==> src/rtl/sha_add_sched_if.sv <==
// Request/result bundle between the SHA-256 datapath requesters and the shared adder.
// The message schedule (A) and the compression rounds (B) each present a level request.
interface sha_add_sched_if #(
    parameter int WIDTH = 32,
    parameter int NOPS  = 5,
    parameter int CW    = 3
);
    logic                  i_req_a;
    logic [CW-1:0]         i_cnt_a;
    logic [NOPS*WIDTH-1:0] i_ops_a;
    logic                  i_req_b;
    logic [CW-1:0]         i_cnt_b;
    logic [NOPS*WIDTH-1:0] i_ops_b;
    logic                  o_done_a;
    logic                  o_done_b;
    logic [WIDTH-1:0]      o_summ;
    logic                  o_carry;
    logic                  o_busy;

    modport master (
        output i_req_a, i_cnt_a, i_ops_a,
        output i_req_b, i_cnt_b, i_ops_b,
        input  o_done_a, o_done_b, o_summ, o_carry, o_busy
    );

    modport slave (
        input  i_req_a, i_cnt_a, i_ops_a,
        input  i_req_b, i_cnt_b, i_ops_b,
        output o_done_a, o_done_b, o_summ, o_carry, o_busy
    );
endinterface

==> src/rtl/sha_add_sched.sv <==
// Shared multi-operand adder for the SHA-256 core: round-robin between the
// message schedule (A) and compression (B), one operand accumulated per cycle.
module adder_32b_param #(
    parameter int WIDTH = 32
) (
    input  logic [WIDTH-1:0] i_a,
    input  logic [WIDTH-1:0] i_b,
    input  logic             i_cin,
    output logic [WIDTH-1:0] o_sum,
    output logic             o_cout
);
    logic [WIDTH:0] full;
    assign full   = {1'b0, i_a} + {1'b0, i_b} + {{WIDTH{1'b0}}, i_cin};
    assign o_sum  = full[WIDTH-1:0];
    assign o_cout = full[WIDTH];
endmodule

module sha_add_sched #(
    parameter int WIDTH = 32,
    parameter int NOPS  = 5,
    parameter int CW    = 3
) (
    input logic            i_clk,
    input logic            i_rst,
    sha_add_sched_if.slave bus
);
    typedef enum logic [1:0] {S_IDLE, S_ACC, S_DONE} state_t;

    state_t           state_q, state_d;
    logic [WIDTH-1:0] acc_q, acc_d;
    logic [CW-1:0]    idx_q, idx_d;
    logic [CW-1:0]    n_q, n_d;
    logic             sel_q, sel_d;
    logic             last_q, last_d;
    logic             cany_q, cany_d;
    logic [WIDTH-1:0] summ_q, summ_d;
    logic             carry_q, carry_d;
    logic             done_a_q, done_a_d;
    logic             done_b_q, done_b_d;
    logic             busy_q, busy_d;

    logic                  gnt_b;
    logic [CW-1:0]         cnt_g;
    logic [CW-1:0]         n_g;
    logic [WIDTH-1:0]      op0_g;
    logic [NOPS*WIDTH-1:0] ops_sel;
    logic [WIDTH-1:0]      op_cur;
    logic [WIDTH-1:0]      add_sum;
    logic                  add_cout;

    adder_32b_param #(.WIDTH(WIDTH)) u_add (
        .i_a    (acc_q),
        .i_b    (op_cur),
        .i_cin  (1'b0),
        .o_sum  (add_sum),
        .o_cout (add_cout)
    );

    // Operands are read live from the granted requester, never captured.
    always_comb begin
        ops_sel = sel_q ? bus.i_ops_b : bus.i_ops_a;
        op_cur  = '0;
        for (int k = 0; k < NOPS; k++) begin
            if (idx_q == CW'(k)) op_cur = ops_sel[k*WIDTH +: WIDTH];
        end
    end

    // last_q set means B was served last, so A wins a tie.
    always_comb begin
        gnt_b = bus.i_req_b & (~bus.i_req_a | ~last_q);
        cnt_g = gnt_b ? bus.i_cnt_b : bus.i_cnt_a;
        n_g   = (cnt_g > CW'(NOPS)) ? CW'(NOPS) : cnt_g;
        op0_g = gnt_b ? bus.i_ops_b[WIDTH-1:0] : bus.i_ops_a[WIDTH-1:0];
    end

    always_comb begin
        state_d  = state_q;
        acc_d    = acc_q;
        idx_d    = idx_q;
        n_d      = n_q;
        sel_d    = sel_q;
        last_d   = last_q;
        cany_d   = cany_q;
        summ_d   = summ_q;
        carry_d  = carry_q;
        done_a_d = 1'b0;
        done_b_d = 1'b0;
        busy_d   = busy_q;
        unique case (state_q)
            S_IDLE: begin
                if (bus.i_req_a || bus.i_req_b) begin
                    sel_d  = gnt_b;
                    n_d    = n_g;
                    acc_d  = (n_g == '0) ? '0 : op0_g;
                    idx_d  = CW'(1);
                    cany_d = 1'b0;
                    busy_d = 1'b1;
                    if (n_g <= CW'(1)) begin
                        state_d  = S_DONE;
                        summ_d   = acc_d;
                        carry_d  = 1'b0;
                        done_a_d = ~gnt_b;
                        done_b_d = gnt_b;
                    end else begin
                        state_d = S_ACC;
                    end
                end
            end
            S_ACC: begin
                acc_d  = add_sum;
                cany_d = cany_q | add_cout;
                idx_d  = idx_q + CW'(1);
                if (idx_q == n_q - CW'(1)) begin
                    state_d  = S_DONE;
                    summ_d   = add_sum;
                    carry_d  = cany_d;
                    done_a_d = ~sel_q;
                    done_b_d = sel_q;
                end
            end
            S_DONE: begin
                state_d = S_IDLE;
                last_d  = sel_q;
                busy_d  = 1'b0;
            end
            default: begin
                state_d = S_IDLE;
                busy_d  = 1'b0;
            end
        endcase
    end

    always_ff @(posedge i_clk) begin
        if (i_rst) begin
            state_q  <= S_IDLE;
            acc_q    <= '0;
            idx_q    <= '0;
            n_q      <= '0;
            sel_q    <= 1'b0;
            last_q   <= 1'b1;
            cany_q   <= 1'b0;
            summ_q   <= '0;
            carry_q  <= 1'b0;
            done_a_q <= 1'b0;
            done_b_q <= 1'b0;
            busy_q   <= 1'b0;
        end else begin
            state_q  <= state_d;
            acc_q    <= acc_d;
            idx_q    <= idx_d;
            n_q      <= n_d;
            sel_q    <= sel_d;
            last_q   <= last_d;
            cany_q   <= cany_d;
            summ_q   <= summ_d;
            carry_q  <= carry_d;
            done_a_q <= done_a_d;
            done_b_q <= done_b_d;
            busy_q   <= busy_d;
        end
    end

    assign bus.o_done_a = done_a_q;
    assign bus.o_done_b = done_b_q;
    assign bus.o_summ   = summ_q;
    assign bus.o_carry  = carry_q;
    assign bus.o_busy   = busy_q;
endmodule

==> src/flat_wrapper.sv <==
// flat-port wrapper written by rule: the top's interface ports become plain ports
module sha_add_sched_flat 
#(
    parameter int WIDTH = 32,
    parameter int NOPS  = 5,
    parameter int CW    = 3
)
  (i_clk, i_rst, bus_i_req_a, bus_i_cnt_a, bus_i_ops_a, bus_i_req_b, bus_i_cnt_b, bus_i_ops_b, bus_o_done_a, bus_o_done_b, bus_o_summ, bus_o_carry, bus_o_busy);
  sha_add_sched_if #(.WIDTH(WIDTH), .NOPS(NOPS), .CW(CW)) bus_i ();
  input logic i_clk;
  input logic i_rst;
  input wire logic [$bits(bus_i.i_req_a)-1:0] bus_i_req_a;
  input wire logic [$bits(bus_i.i_cnt_a)-1:0] bus_i_cnt_a;
  input wire logic [$bits(bus_i.i_ops_a)-1:0] bus_i_ops_a;
  input wire logic [$bits(bus_i.i_req_b)-1:0] bus_i_req_b;
  input wire logic [$bits(bus_i.i_cnt_b)-1:0] bus_i_cnt_b;
  input wire logic [$bits(bus_i.i_ops_b)-1:0] bus_i_ops_b;
  output wire logic [$bits(bus_i.o_done_a)-1:0] bus_o_done_a;
  output wire logic [$bits(bus_i.o_done_b)-1:0] bus_o_done_b;
  output wire logic [$bits(bus_i.o_summ)-1:0] bus_o_summ;
  output wire logic [$bits(bus_i.o_carry)-1:0] bus_o_carry;
  output wire logic [$bits(bus_i.o_busy)-1:0] bus_o_busy;
  assign bus_i.i_req_a = bus_i_req_a;
  assign bus_i.i_cnt_a = bus_i_cnt_a;
  assign bus_i.i_ops_a = bus_i_ops_a;
  assign bus_i.i_req_b = bus_i_req_b;
  assign bus_i.i_cnt_b = bus_i_cnt_b;
  assign bus_i.i_ops_b = bus_i_ops_b;
  assign bus_o_done_a = bus_i.o_done_a;
  assign bus_o_done_b = bus_i.o_done_b;
  assign bus_o_summ = bus_i.o_summ;
  assign bus_o_carry = bus_i.o_carry;
  assign bus_o_busy = bus_i.o_busy;
  sha_add_sched #(.WIDTH(WIDTH), .NOPS(NOPS), .CW(CW)) u_core (.i_clk(i_clk), .i_rst(i_rst), .bus(bus_i));
endmodule
==> config.mk <==
export PLATFORM = ihp-sg13g2
export DESIGN_NAME = sha_add_sched_flat
export DESIGN_NICKNAME = d
export VERILOG_FILES = /design/src/rtl/sha_add_sched_if.sv /design/src/rtl/sha_add_sched.sv /design/src/flat_wrapper.sv
export SDC_FILE = /design/constraint.sdc
export NUM_CORES = 1
export LEC_CHECK = 0
export BUFFER_PORTS_ARGS = -buffer_cell sg13g2_buf_2
export CORE_ASPECT_RATIO = 1.1
export CORE_UTILIZATION = 35
export DETAILED_ROUTE_END_ITERATION = 12
export PLACE_DENSITY = 0.65
export SETUP_SLACK_MARGIN = 0.2
export SLEW_MARGIN = 20
export SYNTH_ARGS = -nofsm -noshare
export SYNTH_HDL_FRONTEND = slang
export SYNTH_SLANG_ARGS = --single-unit
export TNS_END_PERCENT = 5
==> constraint.sdc <==
create_clock -name i_clk -period 3.5 [get_ports i_clk]
set_input_delay 0.35 -clock i_clk [delete_from_list [all_inputs] [get_ports i_clk]]
set_output_delay 0.35 -clock i_clk [all_outputs]
set_load 0.005 [all_outputs]
==> ihp-sg13g2_excerpts/config.mk <==
# Some lines of ihp-sg13g2/config.mk
# A value set with ?= is a default, which the design's own settings replace.
export DONT_USE_CELLS += \
sg13g2_lgcp_1 \
sg13g2_sighold \
sg13g2_slgcp_1 \
sg13g2_dfrbp_2
export IO_PLACER_V ?= Metal2
export IO_PLACER_H ?= Metal3
export MIN_ROUTING_LAYER    ?= Metal2
export MAX_ROUTING_LAYER    ?= Metal5
==> ihp-sg13g2_excerpts/tech.lef <==
# Some lines of ihp-sg13g2/lef/sg13g2_tech.lef
LAYER Metal1
  TYPE ROUTING ;
  DIRECTION HORIZONTAL ;
  PITCH 0.42 ;
  WIDTH 0.16 ;
END Metal1
LAYER Metal2
  TYPE ROUTING ;
  DIRECTION VERTICAL ;
  PITCH 0.48 ;
  WIDTH 0.20 ;
END Metal2
LAYER Metal3
  TYPE ROUTING ;
  DIRECTION HORIZONTAL ;
  PITCH 0.42 ;
  WIDTH 0.20 ;
END Metal3
LAYER Metal4
  TYPE ROUTING ;
  DIRECTION VERTICAL ;
  PITCH 0.48 ;
  WIDTH 0.20 ;
END Metal4
LAYER Metal5
  TYPE ROUTING ;
  DIRECTION HORIZONTAL ;
  PITCH 0.42 ;
  WIDTH 0.20 ;
END Metal5
# Some lines of ihp-sg13g2/lef/sg13g2_stdcell.lef
SITE CoreSite
  CLASS CORE ;
  SIZE 0.48 BY 3.78 ;
END CoreSite
==> ihp-sg13g2_excerpts/setRC.tcl <==
# Some lines of ihp-sg13g2/setRC.tcl
# Resistance in kohm and capacitance in pF, per um of wire. Final timing uses extracted values instead.
set_layer_rc -layer Metal2 -resistance 2.53519E-03 -capacitance 1.69121E-04
set_layer_rc -layer Metal3 -resistance 1.54329E-03 -capacitance 1.82832E-04
set_layer_rc -layer Metal4 -resistance 6.31424E-04 -capacitance 1.66454E-04
set_layer_rc -layer Metal5 -resistance 6.84051E-04 -capacitance 8.57431E-05
set_wire_rc -signal -resistance 2.07259E-03 -capacitance 1.73072E-04
set_wire_rc -clock -resistance 2.48603E-03 -capacitance 1.44812E-04
==> ihp-sg13g2_excerpts/cells.lib <==
/* Excerpt of the cell library that the flow read, with its values unchanged. It holds, for a
   selection of cell families, the type with the most total area after synthesis of run 1. Some
   cells of the worst setup path after layout of run 1 are included. Some of that path's arcs have
   their delay table, with only the index points near the path's slews and loads. Of an arc's
   conditions, only those that set its delay on the path are kept. The other tables are samples, cut
   to their first index points. Other cells, attributes and tables are omitted. */
/* ihp-sg13g2/lib/sg13g2_stdcell_typ_1p20V_25C.lib */
library (sg13g2_stdcell_typ_1p20V_25C) {
  delay_model : table_lookup;
  capacitive_load_unit (1,pf);
  leakage_power_unit : "1pW";
  time_unit : "1ns";
  voltage_unit : "1V";
  nom_temperature : 25;
  nom_voltage : 1.2;
  operating_conditions (sg13g2_stdcell_typ_1p20V_25C) {
    process : 1;
    temperature : 25;
    voltage : 1.2;
  }
  power_lut_template (POWER_7x7ds1) {
    variable_1 : input_transition_time;
    variable_2 : total_output_net_capacitance;
  }
  lu_table_template (TIMING_DELAY_7x7ds1) {
    variable_1 : input_net_transition;
    variable_2 : total_output_net_capacitance;
  }
  power_lut_template (passive_POWER_7x1ds1) {
    variable_1 : input_transition_time;
  }
  cell (sg13g2_a221oi_1) {
    area : 14.5152;
    pin (Y) {
      direction : "output";
      function : "!((A1*A2)+(B1*B2)+C1)";
      timing () {
        related_pin : "B1";
        timing_sense : negative_unate;
        timing_type : combinational;
        when : "(A1 * !A2 * B2 * !C1)";
        cell_rise (TIMING_DELAY_7x7ds1) {
          index_1 ("0.0186, 0.0966");
          index_2 ("0.001, 0.0234");
          values ( \
            "0.0954356, 0.296232", \
            "0.122105, 0.32595" \
          );
        }
      }
    }
    pin (A1) {
      direction : "input";
      capacitance : 0.00296655;
    }
    pin (A2) {
      direction : "input";
      capacitance : 0.00300247;
    }
    pin (B1) {
      direction : "input";
      capacitance : 0.00292453;
    }
    pin (B2) {
      direction : "input";
      capacitance : 0.00302059;
    }
    pin (C1) {
      direction : "input";
      capacitance : 0.0028559;
    }
  }
  cell (sg13g2_buf_2) {
    area : 9.072;
    pin (X) {
      direction : "output";
      function : "A";
      timing () {
        related_pin : "A";
        timing_sense : positive_unate;
        timing_type : combinational;
        cell_fall (TIMING_DELAY_7x7ds1) {
          index_1 ("0.0186, 0.0966");
          index_2 ("0.001, 0.0468, 0.078");
          values ( \
            "0.0610477, 0.122568, 0.157706", \
            "0.0973287, 0.160149, 0.195372" \
          );
        }
      }
    }
    pin (A) {
      direction : "input";
      capacitance : 0.00261926;
    }
  }
  cell (sg13g2_dfrbpq_1) {
    area : 48.9888;
    cell_leakage_power : 510.516;
    pin (Q) {
      direction : "output";
      function : "IQ";
      timing () {
        related_pin : "CLK";
        timing_sense : non_unate;
        timing_type : rising_edge;
        cell_rise (TIMING_DELAY_7x7ds1) {
          index_1 ("0.0186, 0.0966");
          index_2 ("0.039, 0.0648");
          values ( \
            "0.264872, 0.336742", \
            "0.303134, 0.374646" \
          );
        }
      }
    }
    pin (CLK) {
      direction : "input";
      capacitance : 0.00276968;
      internal_power () {
        rise_power (passive_POWER_7x1ds1) {
          index_1 ("0.0186, 0.0966");
          values ( \
            "0.0110468, 0.0106605" \
          );
        }
      }
    }
    pin (D) {
      direction : "input";
      capacitance : 0.00141962;
    }
    pin (RESET_B) {
      direction : "input";
      capacitance : 0.00508666;
    }
    ff (IQ,IQN) {
      clear : "RESET_B'";
      clocked_on : "CLK";
      next_state : "D";
    }
  }
  cell (sg13g2_mux2_1) {
    area : 18.144;
    cell_leakage_power : 246.339;
    pin (X) {
      direction : "output";
      function : "(!S*A0)+(S*A1)";
      internal_power () {
        related_pin : "S";
        rise_power (POWER_7x7ds1) {
          index_1 ("0.0186, 0.0966, 0.174");
          index_2 ("0.001, 0.0234, 0.039");
          values ( \
            "0.00907677, 0.00945737, 0.00948487", \
            "0.00898543, 0.00934673, 0.00940513", \
            "0.00895423, 0.00924473, 0.00930633" \
          );
        }
      }
    }
    pin (A0) {
      direction : "input";
      capacitance : 0.00278055;
    }
    pin (A1) {
      direction : "input";
      capacitance : 0.00288461;
    }
    pin (S) {
      direction : "input";
      capacitance : 0.00505031;
    }
  }
  cell (sg13g2_nor2_1) {
    area : 7.2576;
    cell_leakage_power : 82.9235;
    pin (Y) {
      direction : "output";
      function : "!(A+B)";
      timing () {
        related_pin : "B";
        timing_sense : negative_unate;
        timing_type : combinational;
        cell_fall (TIMING_DELAY_7x7ds1) {
          index_1 ("0.0186, 0.0966, 0.174");
          index_2 ("0.001, 0.0234");
          values ( \
            "0.0219387, 0.0737406", \
            "0.0431965, 0.119781", \
            "0.0545436, 0.154157" \
          );
        }
      }
    }
    pin (A) {
      direction : "input";
      capacitance : 0.00304068;
    }
    pin (B) {
      direction : "input";
      capacitance : 0.00291906;
    }
  }
  cell (sg13g2_o21ai_1) {
    area : 9.072;
    cell_leakage_power : 126.64;
    pin (Y) {
      direction : "output";
      function : "!((A1+A2)*B1)";
      timing () {
        related_pin : "A1";
        timing_sense : negative_unate;
        timing_type : combinational;
        cell_rise (TIMING_DELAY_7x7ds1) {
          index_1 ("0.0186, 0.0966");
          index_2 ("0.001, 0.0234, 0.039");
          values ( \
            "0.0668415, 0.223627, 0.330984", \
            "0.0953483, 0.256032, 0.363672" \
          );
        }
      }
    }
    pin (A1) {
      direction : "input";
      capacitance : 0.00337155;
    }
    pin (A2) {
      direction : "input";
      capacitance : 0.0033406;
    }
    pin (B1) {
      direction : "input";
      capacitance : 0.00320963;
    }
  }
  cell (sg13g2_xor2_1) {
    area : 14.5152;
    pin (X) {
      direction : "output";
      function : "(A^B)";
      timing () {
        related_pin : "A";
        timing_sense : positive_unate;
        timing_type : combinational;
        when : "!B";
        cell_rise (TIMING_DELAY_7x7ds1) {
          index_1 ("0.0966, 0.174, 0.3294");
          index_2 ("0.001, 0.0234, 0.039");
          values ( \
            "0.108702, 0.241829, 0.332504", \
            "0.133612, 0.266107, 0.356604", \
            "0.170334, 0.302101, 0.392365" \
          );
        }
      }
    }
    pin (A) {
      direction : "input";
      capacitance : 0.00574527;
    }
    pin (B) {
      direction : "input";
      capacitance : 0.00513561;
    }
  }
}
=== Yosys cells after proc, flatten, opt, wreduce, memory -nomap -nowiden ===
Index checks and enable logic that the tools add are counted.
W data, S select, Z words.

* Bits in writable memories: 0
* Bits in latches: 0
* Input port bits: 330
* Memories kept: 0
* Word-level logic and storage cells: 83
* Register bits after elaboration: 79
* Bits in read-only memories: 0
* Output and inout port bits: 36

* Mux-type cells: 38
* Equality and inequality tests: 10
* $lt $le $gt $ge: 2
* Div/mod/pow operators: 0
* Bitwise gates (word level): 8
* Add/subtract/negate cells: 3
* $mul: 0
* Shift-type cells: 0
* Reductions and logical operators: 10

{| class="wikitable"
|+ Operators with widths
! cell !! count
|-
| $mux W32 || 11
|-
| $mux W160 || 1
|-
| $pmux W32 S2 || 2
|-
| $add A32 B32 Y33 || 1
|-
| $mux W1 || 11
|-
| $pmux W1 S2 || 5
|-
| $mux W3 || 3
|-
| $reduce_and A2 Y1 || 4
|-
| $eq A3 B2 Y1 const B || 2
|-
| $logic_not A3 Y1 || 2
|-
| $mux W2 || 3
|-
| $ne A2 B1 Y1 const B || 3
|-
| $pmux W3 S2 || 1
|-
| $not A1 Y1 || 5
|-
| $pmux W2 S2 || 1
|-
| $reduce_and A4 Y1 || 1
|-
| $add A3 B1 Y3 const B || 1
|-
| $eq A3 B1 Y1 const B || 1
|-
| $eq A3 B3 Y1 || 1
|-
| $eq A3 B3 Y1 const B || 1
|-
| $gt A3 B3 Y1 const B || 1
|-
| $le A3 B1 Y1 const B || 1
|-
| $sub A3 B1 Y3 const B || 1
|-
| $eq A2 B1 Y1 const B || 1
|-
| other kinds (6) || 7
|}

=== Depth between registers and ports, before layout ===
Gate-level depths: netlist of run 1.

* Depth after elaboration: 11
* Mapped depth: 21
* Depth with buffers taken out: 16

=== Modules after synthesis ===
A second synthesis of run 1 with hierarchy kept.

* Cells, all modules: 1146
* Area total of the unflattened synthesis: 15555.3 um^2

{| class="wikitable"
|+ Modules (own cells, without submodules)
! module !! area an instance (um^2) !! seq. area each (um^2) !! cells each !! times used
|-
| sha_add_sched || 12605.3 || 3870.1 || 865 || 1
|-
| adder_32b_param || 2950.0 || 0.0 || 281 || 1
|}

=== Worst setup path before layout of run 1 ===
No wires, ideal clock.

* Path type: register to register
* From: register u_core.idx_q[1]
* To: register u_core.summ_q[31], in the netlist u_core.bus.o_summ[31]
* Slack: 0.679 ns
* Cell stages (with the launch flop): 22
* Buffers on the path: 6
* Required time: 3.373 ns
* Arrival: 2.693 ns
* Library setup time: 0.127 ns
* Period minus slack after synthesis: 2.821 ns
* Cell sequence: dfrbpq_1 > buf_8 > buf_8 > buf_2 > buf_2 > buf_2 > mux4_1 > a21oi_1 > o21ai_1 > buf_1 > a221oi_1 > and3_1 > o21ai_1 > nand2b_1 > a221oi_1 > nor4_1 > o21ai_1 > nand2_2 > o21ai_1 > nand4_1 > xnor2_1 > o21ai_1

* Word-level cells in the longest chain between the ends: 9
* Elaborated cells on any way between the ends: 16
* Those cells by class: 1 x add/sub; 6 x eq/ne; 7 x mux; 2 x reduce/logical

{| class="wikitable"
|+ RTL lines
! item !! RTL line !! RTL
|-
| from (decl) || sha_add_sched.sv:31 || <nowiki>logic [CW-1:0] idx_q, idx_d;</nowiki>
|-
| from (signal assigned) || sha_add_sched.sv:150 || <nowiki>idx_q <= idx_d;</nowiki>
|-
| $logic_not A3 Y1 || sha_add_sched.sv:64 || <nowiki>if (idx_q == CW'(k)) op_cur = ops_sel[k*WIDTH +: WIDTH];</nowiki>
|-
| $mux W32 (5 in a row) || sha_add_sched.sv:64 ||
|-
| $add A32 B32 Y33 || sha_add_sched.sv:13 || <nowiki>assign full = {1'b0, i_a} + {1'b0, i_b} + {{WIDTH{1'b0}}, i_cin};</nowiki>
|-
| $mux W32 || sha_add_sched.sv:113 || <nowiki>if (idx_q == n_q - CW'(1)) begin</nowiki>
|-
| $pmux W32 S2 || sha_add_sched.sv:89 || <nowiki>unique case (state_q)</nowiki>
|-
| to (signal assigned) || sha_add_sched.sv:155 || <nowiki>summ_q <= summ_d;</nowiki>
|-
| to (decl) || sha_add_sched.sv:36 || <nowiki>logic [WIDTH-1:0] summ_q, summ_d;</nowiki>
|}

Several ways; a longest one is shown, not always the timed one. The select of a mux whose other input is x is not followed.
A chain may end at the register's enable or synchronous reset.

=== Worst setup path after layout of run 1 ===
* From: register u_core.idx_q[2]
* To: register u_core.acc_q[23]

* Word-level cells in the longest chain between the ends: 8
* Elaborated cells on any way between the ends: 12
* Those cells by class: 1 x add/sub; 4 x eq/ne; 6 x mux; 1 x reduce/logical

{| class="wikitable"
|+ RTL lines
! item !! RTL line !! RTL
|-
| $logic_not A3 Y1 || sha_add_sched.sv:64 ||
|-
| $mux W32 (4 in a row) || sha_add_sched.sv:64 ||
|-
| $mux W32 * || sha_add_sched.sv:64 ||
|-
| $add A32 B32 Y33 * || sha_add_sched.sv:13 ||
|-
| $pmux W32 S2 * || sha_add_sched.sv:89 ||
|-
| to (signal assigned) || sha_add_sched.sv:136 || <nowiki>acc_q <= '0;</nowiki>
|-
| to (signal assigned) || sha_add_sched.sv:149 || <nowiki>acc_q <= acc_d;</nowiki>
|-
| to (decl) || sha_add_sched.sv:30 || <nowiki>logic [WIDTH-1:0] acc_q, acc_d;</nowiki>
|}

Mark *: on every way between the ends. The rest lies on a longest branch, timed or not.

=== Use of the excerpt's cells after synthesis of run 1 ===
{| class="wikitable"
|+ Cells by type
! library cell !! count !! total area (um^2)
|-
| dfrbpq_1 || 79 || 3870.1
|-
| mux2_1 || 118 || 2141.0
|-
| nor2_1 || 154 || 1117.7
|-
| o21ai_1 || 88 || 798.3
|-
| a221oi_1 || 26 || 377.4
|-
| xor2_1 || 17 || 246.8
|-
| buf_2 || 16 || 145.2
|-
| other types (25) || 595 || 6557.4
|-
| all cells || 1093 || 15253.8
|}

=== Slew, load and delay along the final worst setup path of run 1 ===
With extracted wires. A load is pins plus wire; the timer also models wire resistance, so a delay can differ from the table's value at that load.

* Path type: register to register
* Launch clock arrival: 0.2966 ns

{| class="wikitable"
|+ Arcs
! library cell !! arc !! transitions !! input wire delay (ns) !! input transition (ns) !! load capacitance (pF) !! cell delay (ns) !! output arrival (ns)
|-
| dfrbpq_1 || CLK->Q || rise->rise || 0.0000 || 0.0282 || 0.0459 || 0.2877 || 0.5843
|-
| buf_2 || A->X || rise->rise || 0.0018 || 0.1907 || 0.0280 || 0.1645 || 0.7506
|-
| buf_1 || A->X || rise->rise || 0.0004 || 0.0706 || 0.0218 || 0.1329 || 0.8839
|-
| and2_1 || A->X || rise->rise || 0.0002 || 0.0963 || 0.0253 || 0.1734 || 1.0575
|-
| buf_2 || A->X || rise->rise || 0.0002 || 0.1114 || 0.0606 || 0.1868 || 1.2445
|-
| a221oi_1 || A2->Y || rise->fall || 0.0041 || 0.1305 || 0.0050 || 0.1180 || 1.3665
|-
| o21ai_1 || A1->Y || fall->rise || 0.0000 || 0.0862 || 0.0154 || 0.1944 || 1.5609
|-
| xor2_1 || A->X || rise->rise || 0.0004 || 0.1845 || 0.0101 || 0.1900 || 1.7513
|-
| nand4_1 || D->Y || rise->fall || 0.0001 || 0.1189 || 0.0038 || 0.1364 || 1.8877
|-
| or2_1 || B->X || fall->fall || 0.0000 || 0.0923 || 0.0087 || 0.1388 || 2.0266
|-
| nor2_1 || A->Y || fall->rise || 0.0001 || 0.0442 || 0.0133 || 0.1227 || 2.1494
|-
| a221oi_1 || B2->Y || rise->fall || 0.0001 || 0.1363 || 0.0038 || 0.1041 || 2.2536
|-
| buf_2 || A->X || fall->fall || 0.0000 || 0.0857 || 0.0186 || 0.1162 || 2.3698
|-
| buf_1 || A->X || fall->fall || 0.0001 || 0.0417 || 0.0055 || 0.0735 || 2.4434
|-
| a221oi_1 || B1->Y || fall->rise || 0.0001 || 0.0270 || 0.0121 || 0.1977 || 2.6412
|-
| a21o_1 || A2->X || rise->rise || 0.0001 || 0.2143 || 0.0045 || 0.1631 || 2.8044
|-
| o21ai_1 || B1->Y || rise->fall || 0.0000 || 0.0385 || 0.0072 || 0.0634 || 2.8678
|-
| xnor2_1 || B->Y || fall->fall || 0.0001 || 0.0813 || 0.0041 || 0.1106 || 2.9785
|-
| o21ai_1 || A2->Y || fall->rise || 0.0000 || 0.0478 || 0.0090 || 0.1263 || 3.1049
|-
| nor2_1 || B->Y || rise->fall || 0.0001 || 0.1306 || 0.0041 || 0.0603 || 3.1652
|-
| nor3_1 || C->Y || fall->rise || 0.0000 || 0.0645 || 0.0047 || 0.1032 || 3.2684
|}

* Arrival: 3.2685 ns
* Required time: 3.6566 ns
* Slack: 0.3882 ns

==> impl_metrics.csv, run 1 <==
group,metric,value,unit
global_routing,grt_pass1_wl,71990,µm
outcome,status,"complete, but fails checks",
yosys,synthXorXnorAreaFrac,4.853,%
cts,clk_pin_slew,0.03,ns
timing,fin_ws,0.3882,ns
die,die-area,59440,µm²
outcome,violations,"fanout limit",
placement,gp_congestion,0.6347,
worst_setup_path,cp_top_family,"compound AO/OA/AOI/OAI gates",
die,ios,366,
global_routing,grt_overflow,0,
layout,fin_nets,1933,
worst_setup_path,cp_cell_sequence,"buf_2 -> buf_1 -> and2_1 -> buf_2 -> a221oi_1 -> o21ai_1 -> xor2_1 -> nand4_1 -> or2_1 -> nor2_1 -> a221oi_1 -> buf_2 -> buf_1 -> a221oi_1 -> a21o_1 -> o21ai_1 -> xnor2_1 -> o21ai_1 -> nor2_1 -> nor3_1",
worst_setup_path,cp.arrival,3.27,ns
layout,final_util,47.30,%
die,row_count,57,
timing,max_freq,321.4,MHz
yosys,synth_comb_area_leader,"simple AND/OR/NAND/NOR gates",
layout,layout_common_cells,"buf_2, nor2_1, mux2_1, buf_1, o21ai_1",
cts,insertion_delay,0.30,ns
layout,antennaDiodeCount,0,
die,die_w,234.1,µm
detailed_routing,wl_per_cell,31.25,µm
yosys,syn-instance-count,1093,
detailed_routing,vias,9656,
die,taps,0,
power_and_ir_drop,p_seq_share,36.2,%
placement,dpl_cell_area,19190,µm²
detailed_routing,wl,50060,µm
die,core-area,42820,µm²
worst_setup_path,crit_type,"flop to flop",
yosys,yosys_register_bits,79,
power_and_ir_drop,p_int,0.002835,W
timing,tightest_slew,0.5018,ns
power_and_ir_drop,p_clk_share,24.6,%
detailed_routing,drc,0,
detailed_routing,viasPerCell,6.027,
cts,cts-root-buf,"buf_8",
cts,htreeDepth,4,
timing,rsz0062_at_grt,"true",
detailed_routing,drt_iter0_markers,600,
timing,period_minus_slack,3.112,ns
worst_setup_path,required,3.66,ns
timing,drv_fanout,1,
yosys,syn_avg_cell_area,13.96,µm²
power_and_ir_drop,peakVddDrop,5079,µV
die,start_util,35.63,%
placement,portBuffers,365,
die,die_h,254.0,µm
power_and_ir_drop,power.density,199.7,nW/µm²
worst_setup_path,crit_fanout,8,
timing,hold_viol,0,
cts,cts.sinks,79,
layout,final_cell_area,20250,µm²
worst_setup_path,path_buf_inv,5,
timing,maxSlewViolCount,0,
yosys,synth_compound_area_share,16.51,%
layout,area_delta_synth_final,32.75,%
power_and_ir_drop,power,0.004045,W
power_and_ir_drop,p_sw,0.001209,W
yosys,synthMuxAreaShare,23.03,%
cts,cts_tree,"built",
timing,finClkSkew,0.006202,ns
yosys,ys_seq_area_share,25.37,%
flow_run,cap_violations,0,
cts,clockBufferDepth,2,
min_path,hp-class,"input pin to flop",
global_routing,grt_antenna_before_repair,0,
timing,fin_crit_sh,88.91,%
power_and_ir_drop,swShare,29.88,%
cts,cts-buffers-inserted,17,
worst_setup_path,slowest_delay,0.29,ns
power_and_ir_drop,p_leak,1510,nW
detailed_routing,ant_nets,0,
global_routing,grt_max_degree,17,
worst_setup_path,worstSetupStartpointType,"flop",
cts,postCtsHoldBufs,0,
layout,drive_gt1_share,26.15,%
yosys,synthesis.area,15260,µm²
worst_setup_path,ff2ff_setup_slack,0.39,ns
global_routing,first_global_vias,9808,
yosys,synth.distinct_cells,32,
placement,hpwlAfterDp,42870,µm
detailed_routing,first_pass_iters,4,
timing,slew_headroom,79.99,%
power_and_ir_drop,comb_power_share,39.2,%
timing,setup_tns,0,ns
layout,layout_commonest_cell,"buf_2",
timing,setup_viol_count_final,0,
placement,post-place-ws,0.07612,ns
global_routing,track_usage,10.76,%
yosys,synth_warnings,1,
worst_setup_path,slowest_stage,"dfrbpq_1",
worst_setup_path,cp-end-kind,"flop",
yosys,synth-simple-area-share,24.13,%
-- stage by stage --
| step | hold slack [ns] | instances |
|---|---|---|
| 2_1_floorplan | 0.2798 | 1171 |
| 3_3_place_gp | 0.2884 | 1555 |
| 3_5_place_dp | 0.2900 | 1555 |
| 4_1_cts | 0.1977 | 1578 |
| 5_1_grt | 0.2016 | 1602 |
| 6_report | 0.2151 | 1602 |
-- cells in the mapped netlist --
library cell,n,area share (%)
nor3_1,56,3.3
nand3b_1,3,0.25
nand2_1,77,3.7
nand4_1,11,0.79
nand3_1,15,0.89
or4_1,4,0.38
inv_1,27,0.96
a21oi_1,73,4.3
or2_1,16,0.95
o21ai_1,88,5.2
and3_2,1,0.083
nor2b_1,29,1.7
and3_1,5,0.42
buf_1,70,3.3
nand2_2,1,0.071
buf_8,4,0.62
nor4_1,6,0.43
tiehi,1,0.048
xnor2_1,34,3.2
a22oi_1,44,3.1
mux2_1,118,14
a221oi_1,26,2.5
nor2_1,154,7.3
mux4_1,36,9.0
nand2b_1,20,1.2
xor2_1,17,1.6
dfrbpq_1,79,25
a21o_1,16,1.3
and2_1,43,2.6
or3_1,1,0.083
buf_4,2,0.19
buf_2,16,0.95
-- layer usage --
metal   wire length (µm)  GRT usage, %  vias up  share of wire, %
Metal1                 -             -     4934                 -
Metal2             25320         25.26     4442                51
Metal3             22670         17.86      274                45
Metal4              2041        0.6298        6               4.1
Metal5                24             0        -             0.048
-- final timing paths --
| path | to | startpoint | cells past startpoint |
|---|---|---|---|
| max | u_core.acc_q[23]$_SDFFE_PP0P_ | u_core.idx_q[2]$_SDFFE_PP0P_ | 20 |
| min | u_core.n_q[1]$_SDFFE_PP0P_ | i_rst | 2 |
| max reg2reg | u_core.acc_q[23]$_SDFFE_PP0P_ | u_core.idx_q[2]$_SDFFE_PP0P_ | 20 |
| min reg2reg | u_core.bus.o_carry$_SDFFE_PP0P_ | u_core.bus.o_carry$_SDFFE_PP0P_ | 2 |
-- layout make-up --
| type | instances | area (µm²) |
|---|---|---|
| clock buffers | 17 | 749.3 |
| clock inverters | 1 | 5.443 |
| fillers | 2679 | 22560 |
| inverters | 27 | 148.8 |
| multi-input cells | 894 | 10500 |
| flip-flops and latches | 79 | 3870 |
| tie cells | 79 | 573.4 |
| repair buffers | 505 | 4407 |
-- power groups by stage --
stage	registers [W]	clock network [W]	logic, W
floorplan	0.00145	0	0.00108
global placement	0.00147	0	0.00148
detailed placement	0.00147	0	0.00150
CTS	0.00146	0.00101	0.00152
global route	0.00148	0.00105	0.00173
finish	0.00146	0.000996	0.00159
-- state kept, by name (all words and copies together), names as in the netlist --
signal / cells
u_core.n_q: 3
u_core.bus.o_done_a: 1
u_core.last_q: 1
u_core.bus.o_done_b: 1
u_core.state_q: 2
u_core.acc_q: 32
u_core.bus.o_busy: 1
u_core.cany_q: 1
u_core.bus.o_carry: 1
u_core.bus.o_summ: 32
u_core.sel_q: 1
u_core.idx_q: 3
-- kinds of logic (layout without fill, tap and decap cells) --
family	Yosys count	in the layout
AOI/OAI and AO/OA	247	247
xor gates and xnor gates	51	51
buffers and inverters	119	550
DFF	79	79
muxes	154	154
other	1	79
and+or+nand+nor	442	442
-- timing repair --
item | in CTS | in global routing
gates cloned | 0 | 0
setup endpoints to repair | 9 | 25
gates resized for setup | 0 | 22
setup buffers | 5 | 24
pin swaps | 3 | 19
Power figures use the tool's default switching activity.
==> run 2: changes to the inputs <==
- CORE_UTILIZATION: 35 -> 53
- PLACE_DENSITY: 0.65 -> 0.9
==> run 2 against run 1 <==
Compared with the run above: the run still ends with fanout limit unresolved; critical path depth fell by 1; fmax fell by 2.2%; cell count fell by 1.1%.
==> impl_metrics.csv, run 2 (synthesis gave the netlist of run 1 again) <==
group,metric,value,unit
global_routing,grt_max_degree,17,
timing,maxSlewViolCount,0,
placement,post-place-cells,1550,
worst_setup_path,crit_path_frequent_cell,"o21ai_1",
detailed_routing,wl_metal3,19850,µm
worst_setup_path,slowest_stage,"dfrbpq_2",
global_routing,grt_overflow,0,
worst_setup_path,slowest_delay,0.25,ns
detailed_routing,drc,0,
timing,finClkSkew,0.006199,ns
timing,drv_fanout,1,
timing,setup_viol_count_final,0,
timing,hold_viol,0,
placement,gp_congestion,0.6274,
layout,area_delta_synth_final,31.90,%
detailed_routing,first_pass_iters,4,
detailed_routing,viasPerCell,6.364,
timing,fin_ws,0.3185,ns
die,start_util,54.40,%
placement,post-place-ws,0.05224,ns
detailed_routing,wl_per_cell,30.68,µm
min_path,hp-class,"input pin to flop",
cts,cts_tree,"built",
outcome,violations,"fanout limit",
timing,rsz0062_at_grt,"true",
timing,tightest_slew,0.4443,ns
cts,clockBufferDepth,2,
detailed_routing,routed-wl-metal4,3899,µm
outcome,status,"complete, but fails checks",
global_routing,track_usage,14.86,%
layout,final_util,71.75,%
placement,hpwlAfterDp,41220,µm
timing,setup_tns,0,ns
die,core-area,28040,µm²
layout,drive_gt1_share,26.52,%
layout,layout_commonest_cell,"buf_2",
layout,layout_common_cells,"buf_2, nor2_1, mux2_1, buf_1, o21ai_1",
worst_setup_path,cp-end-kind,"flop",
worst_setup_path,cp_cell_sequence,"buf_8 -> buf_1 -> mux2_1 -> mux4_1 -> a22oi_1 -> nand2b_1 -> a21o_1 -> o21ai_1 -> o21ai_1 -> nand4_1 -> buf_4 -> a22oi_1 -> o21ai_1 -> a21oi_1 -> o21ai_1 -> o21ai_1 -> mux2_1 -> a221oi_1 -> a21oi_1",
worst_setup_path,crit_fanout,8,
die,ios,366,
timing,max_freq,314.3,MHz
worst_setup_path,cp.arrival,3.33,ns
flow_run,cap_violations,0,
detailed_routing,ant_nets,0,
placement,portBuffers,365,
power_and_ir_drop,p_leak,634.0,nW
die,die-area,41900,µm²
timing,slew_headroom,82.28,%
die,row_count,46,
die,die_h,212.9,µm
cts,cts-root-buf,"buf_8",
cts,cts.sinks,79,
power_and_ir_drop,peakVddDrop,2420,µV
power_and_ir_drop,power.density,199.9,nW/µm²
die,taps,0,
worst_setup_path,required,3.65,ns
layout,stdcell_count,1584,
detailed_routing,drt_iter0_markers,897,
cts,htreeDepth,4,
worst_setup_path,path_buf_inv,3,
detailed_routing,wirelength_metal2,24770,µm
detailed_routing,wl,48600,µm
worst_setup_path,crit_type,"flop to flop",
cts,clk_pin_slew,0.03,ns
global_routing,first_global_vias,9807,
layout,fin_nets,1915,
timing,period_minus_slack,3.182,ns
global_routing,grt_pass1_wl,70700,µm
worst_setup_path,cp_top_family,"compound AO/OA/AOI/OAI gates",
cts,insertion_delay,0.30,ns
cts,postCtsHoldBufs,0,
timing,fin_crit_sh,90.90,%
global_routing,grt_antenna_before_repair,0,
layout,antennaDiodeCount,0,
die,die_w,196.8,µm
cts,cts-buffers-inserted,17,
detailed_routing,vias,10081,
worst_setup_path,worstSetupStartpointType,"flop",
run 2: cell count changes in the layout (fill, tap and decap cells not counted), sizes merged:
cell,change
buf,-18
run 2: metal layers:
layer,vias up,global-route usage [%],share of wire (%)
Metal5,-,0,0.14
Metal4,8,1.247,8.0
Metal3,566,21.62,41
Metal2,4620,38.69,51
Metal1,4887,-,-
run 2: area by class of cell:
class / instances / area, µm²
Multi-Input combinational cell: 894 / 10490
Fill cell: 1344 / 7922
Timing Repair Buffer: 487 / 4284
Sequential cell: 79 / 3872
Clock buffer: 17 / 749.3
Tie cell: 79 / 573.4
Inverter: 27 / 147.0
Clock inverter: 1 / 5.443
run 2: path summary, 6_finish.rpt:
kind | start | endpoint | slack (ns) | depth (start not counted)
worst max-delay path | u_core.idx_q[1]$_SDFFE_PP0P_ | u_core.bus.o_summ[18]$_SDFFE_PP0P_ | 0.32 | 19
worst min-delay path | i_rst | u_core.bus.o_busy$_SDFFE_PP0P_ | 0.22 | 2
worst max register to register | u_core.idx_q[1]$_SDFFE_PP0P_ | u_core.bus.o_summ[18]$_SDFFE_PP0P_ | 0.32 | 19
worst min register to register | u_core.bus.o_busy$_SDFFE_PP0P_ | u_core.bus.o_busy$_SDFFE_PP0P_ | 0.30 | 2
run 2: per-stage QoR:
stage                     cell area (µm²)  hold slack (ns)  power [W]
after floorplan                     15820           0.2798   0.002528
after global placement              19150           0.2862   0.002907
after detailed placement            19150           0.2966   0.002960
after CTS                           19940           0.2089   0.003969
after global routing                20120           0.2078   0.004200
final                               20120           0.2232   0.004023
run 2: what timing repair did:
action | CTS | global route
setup buffers | 3 | 13
endpoints found under the setup margin | 14 | 23
pin swaps | 3 | 11
resized for setup | 1 | 28
run 2: power breakdown:
group	internal, W	switching, W	total [W]
logic	0.000740	0.000827	0.00157
clock network	0.000684	0.000301	0.000985
registers	0.00139	0.0000772	0.00147
==> run 3: changes to the inputs <==
- CORE_ASPECT_RATIO: 1.1 -> unset
==> run 3 against run 2 <==
Compared with the run above: the run still ends with fanout limit unresolved; utilization up 0.94 points; sequential share of layout area down 0.29 points; sequential power about the same; global-route usage up 0.53 points; worst hold slack better by 0.078 ns; fmax down 6.1%.
==> impl_metrics.csv, run 3 (synthesis gave the netlist of run 1 again) <==
group,metric,value,unit
outcome,status,"complete, but fails checks",
outcome,violations,"fanout limit",
layout,fin_nets,1950,
layout,final_util,72.69,%
worst_setup_path,worstSetupStartpointType,"flop",
timing,setup_tns,0,ns
power_and_ir_drop,p_leak,633.9,nW
layout,antennaDiodeCount,0,
layout,fillers,1269,
min_path,hold_path_depth,2,
cts,cts.sinks,79,
layout,stdcell_count,1619,
global_routing,track_usage,15.39,%
worst_setup_path,slowest_stage,"o21ai_1",
placement,hpwlAfterDp,42900,µm
layout,area_delta_synth_final,33.90,%
timing,hold_viol,0,
layout,layout_common_cells,"buf_2, nor2_1, buf_1, mux2_1, o21ai_1",
detailed_routing,drt_iter0_markers,1076,
detailed_routing,first_pass_iters,5,
timing,maxSlewViolCount,0,
detailed_routing,wl,51630,µm
global_routing,grt_max_degree,17,
placement,portBuffers,365,
timing,period_minus_slack,3.390,ns
cts,insertion_delay,0.31,ns
layout,layout_commonest_cell,"buf_2",
cts,clockBufferDepth,2,
die,die_h,204.7,µm
cts,cts_tree,"built",
worst_setup_path,slowest_delay,0.26,ns
power_and_ir_drop,power.density,199.3,nW/µm²
placement,post-place-ws,0.08131,ns
timing,slew_headroom,84.21,%
global_routing,grt_antenna_before_repair,0,
cts,cts-root-buf,"buf_8",
die,start_util,54.29,%
timing,finClkSkew,0.02100,ns
cts,postCtsHoldBufs,0,
die,die-area,41890,µm²
die,core-area,28100,µm²
layout,seq_area,3872,µm²
worst_setup_path,required,3.67,ns
layout,multiInputGateArea,10530,µm²
placement,post-place-cells,1552,
worst_setup_path,crit_path_frequent_cell,"buf_1",
timing,setup_viol_count_final,0,
cts,cts-buffers-inserted,17,
worst_setup_path,reg2reg_depth,32,
worst_setup_path,crit_type,"flop to flop",
worst_setup_path,cp.arrival,3.56,ns
die,ios,366,
cts,clk_pin_slew,0.03,ns
detailed_routing,ant_nets,0,
timing,fin_ws,0.1103,ns
detailed_routing,wl_per_cell,31.89,µm
die,die_w,204.7,µm
detailed_routing,viasPerCell,6.546,
timing,drv_fanout,1,
cts,htreeDepth,4,
die,row_count,44,
detailed_routing,vias,10598,
worst_setup_path,crit_fanout,8,
timing,tightest_slew,0.3959,ns
timing,max_freq,295.0,MHz
global_routing,grt_overflow,0,
die,taps,0,
worst_setup_path,cp-end-kind,"flop",
layout,drive_gt1_share,26.37,%
placement,gp_congestion,0.6817,
power_and_ir_drop,peakVddDrop,4404,µV
timing,fin_crit_sh,96.85,%
flow_run,cap_violations,0,
min_path,hp-class,"flop to flop",
detailed_routing,drc,0,
power_and_ir_drop,power,0.004071,W
global_routing,first_global_vias,9882,
global_routing,grt_pass1_wl,72710,µm
run 3: critical path, delay by kind of cell (launching register included):
kind	cells	cell delay, ns
flip-flops	1	0.22
buffers and inverters	23	1.96
AO/OA/AOI/OAI	3	0.48
XOR/XNOR	2	0.22
AND/OR/NAND/NOR	4	0.36
run 3: cell type report:
cell class | count | area share, %
multi-input cells | 894 | 51.54
inverters | 27 | 0.7373
clock buffers | 17 | 3.669
flip-flops and latches | 79 | 18.96
clock inverters | 1 | 0.02665
repair buffers | 522 | 22.27
tie cells | 79 | 2.807
run 3: report_power, final:
group	internal [W]	switching, W	total (W)
clock network	0.000684	0.000302	0.000987
logic	0.000752	0.000855	0.00161
registers	0.00139	0.0000818	0.00148
run 3: routing by layer:
metal | vias to the layer above | wire length (µm) | global-route usage [%] | share of wire [%]
Metal3 | 792 | 23570 | 25.24 | 46
Metal1 | 4966 | - | - | -
Metal5 | - | 61 | 0 | 0.12
Metal4 | 16 | 4921 | 1.126 | 9.5
Metal2 | 4824 | 23080 | 36.45 | 45
run 3: through the flow:
stage	hold WS (ns)	instance area, µm²
final	0.3017	20430
after global routing	0.3006	20430
after CTS	0.2894	19990
after detailed placement	0.2967	19170
after floorplan	0.2798	15820
after global placement	0.2909	19170
run 3: final timing paths:
check,slack (ns),startpoint,endpoint
setup / recovery,0.11,u_core.idx_q[1]$_SDFFE_PP0P_,u_core.bus.o_summ[5]$_SDFFE_PP0P_
hold / removal,0.30,u_core.bus.o_carry$_SDFFE_PP0P_,u_core.bus.o_carry$_SDFFE_PP0P_
setup reg to reg,0.11,u_core.idx_q[1]$_SDFFE_PP0P_,u_core.bus.o_summ[5]$_SDFFE_PP0P_
hold reg to reg,0.30,u_core.bus.o_carry$_SDFFE_PP0P_,u_core.bus.o_carry$_SDFFE_PP0P_
run 3: repair_timing:
action                     4_1_cts  5_1_grt
gates resized for setup          5       25
pin swaps                        5       16
setup endpoints to repair       14       29
setup buffers                    5       44
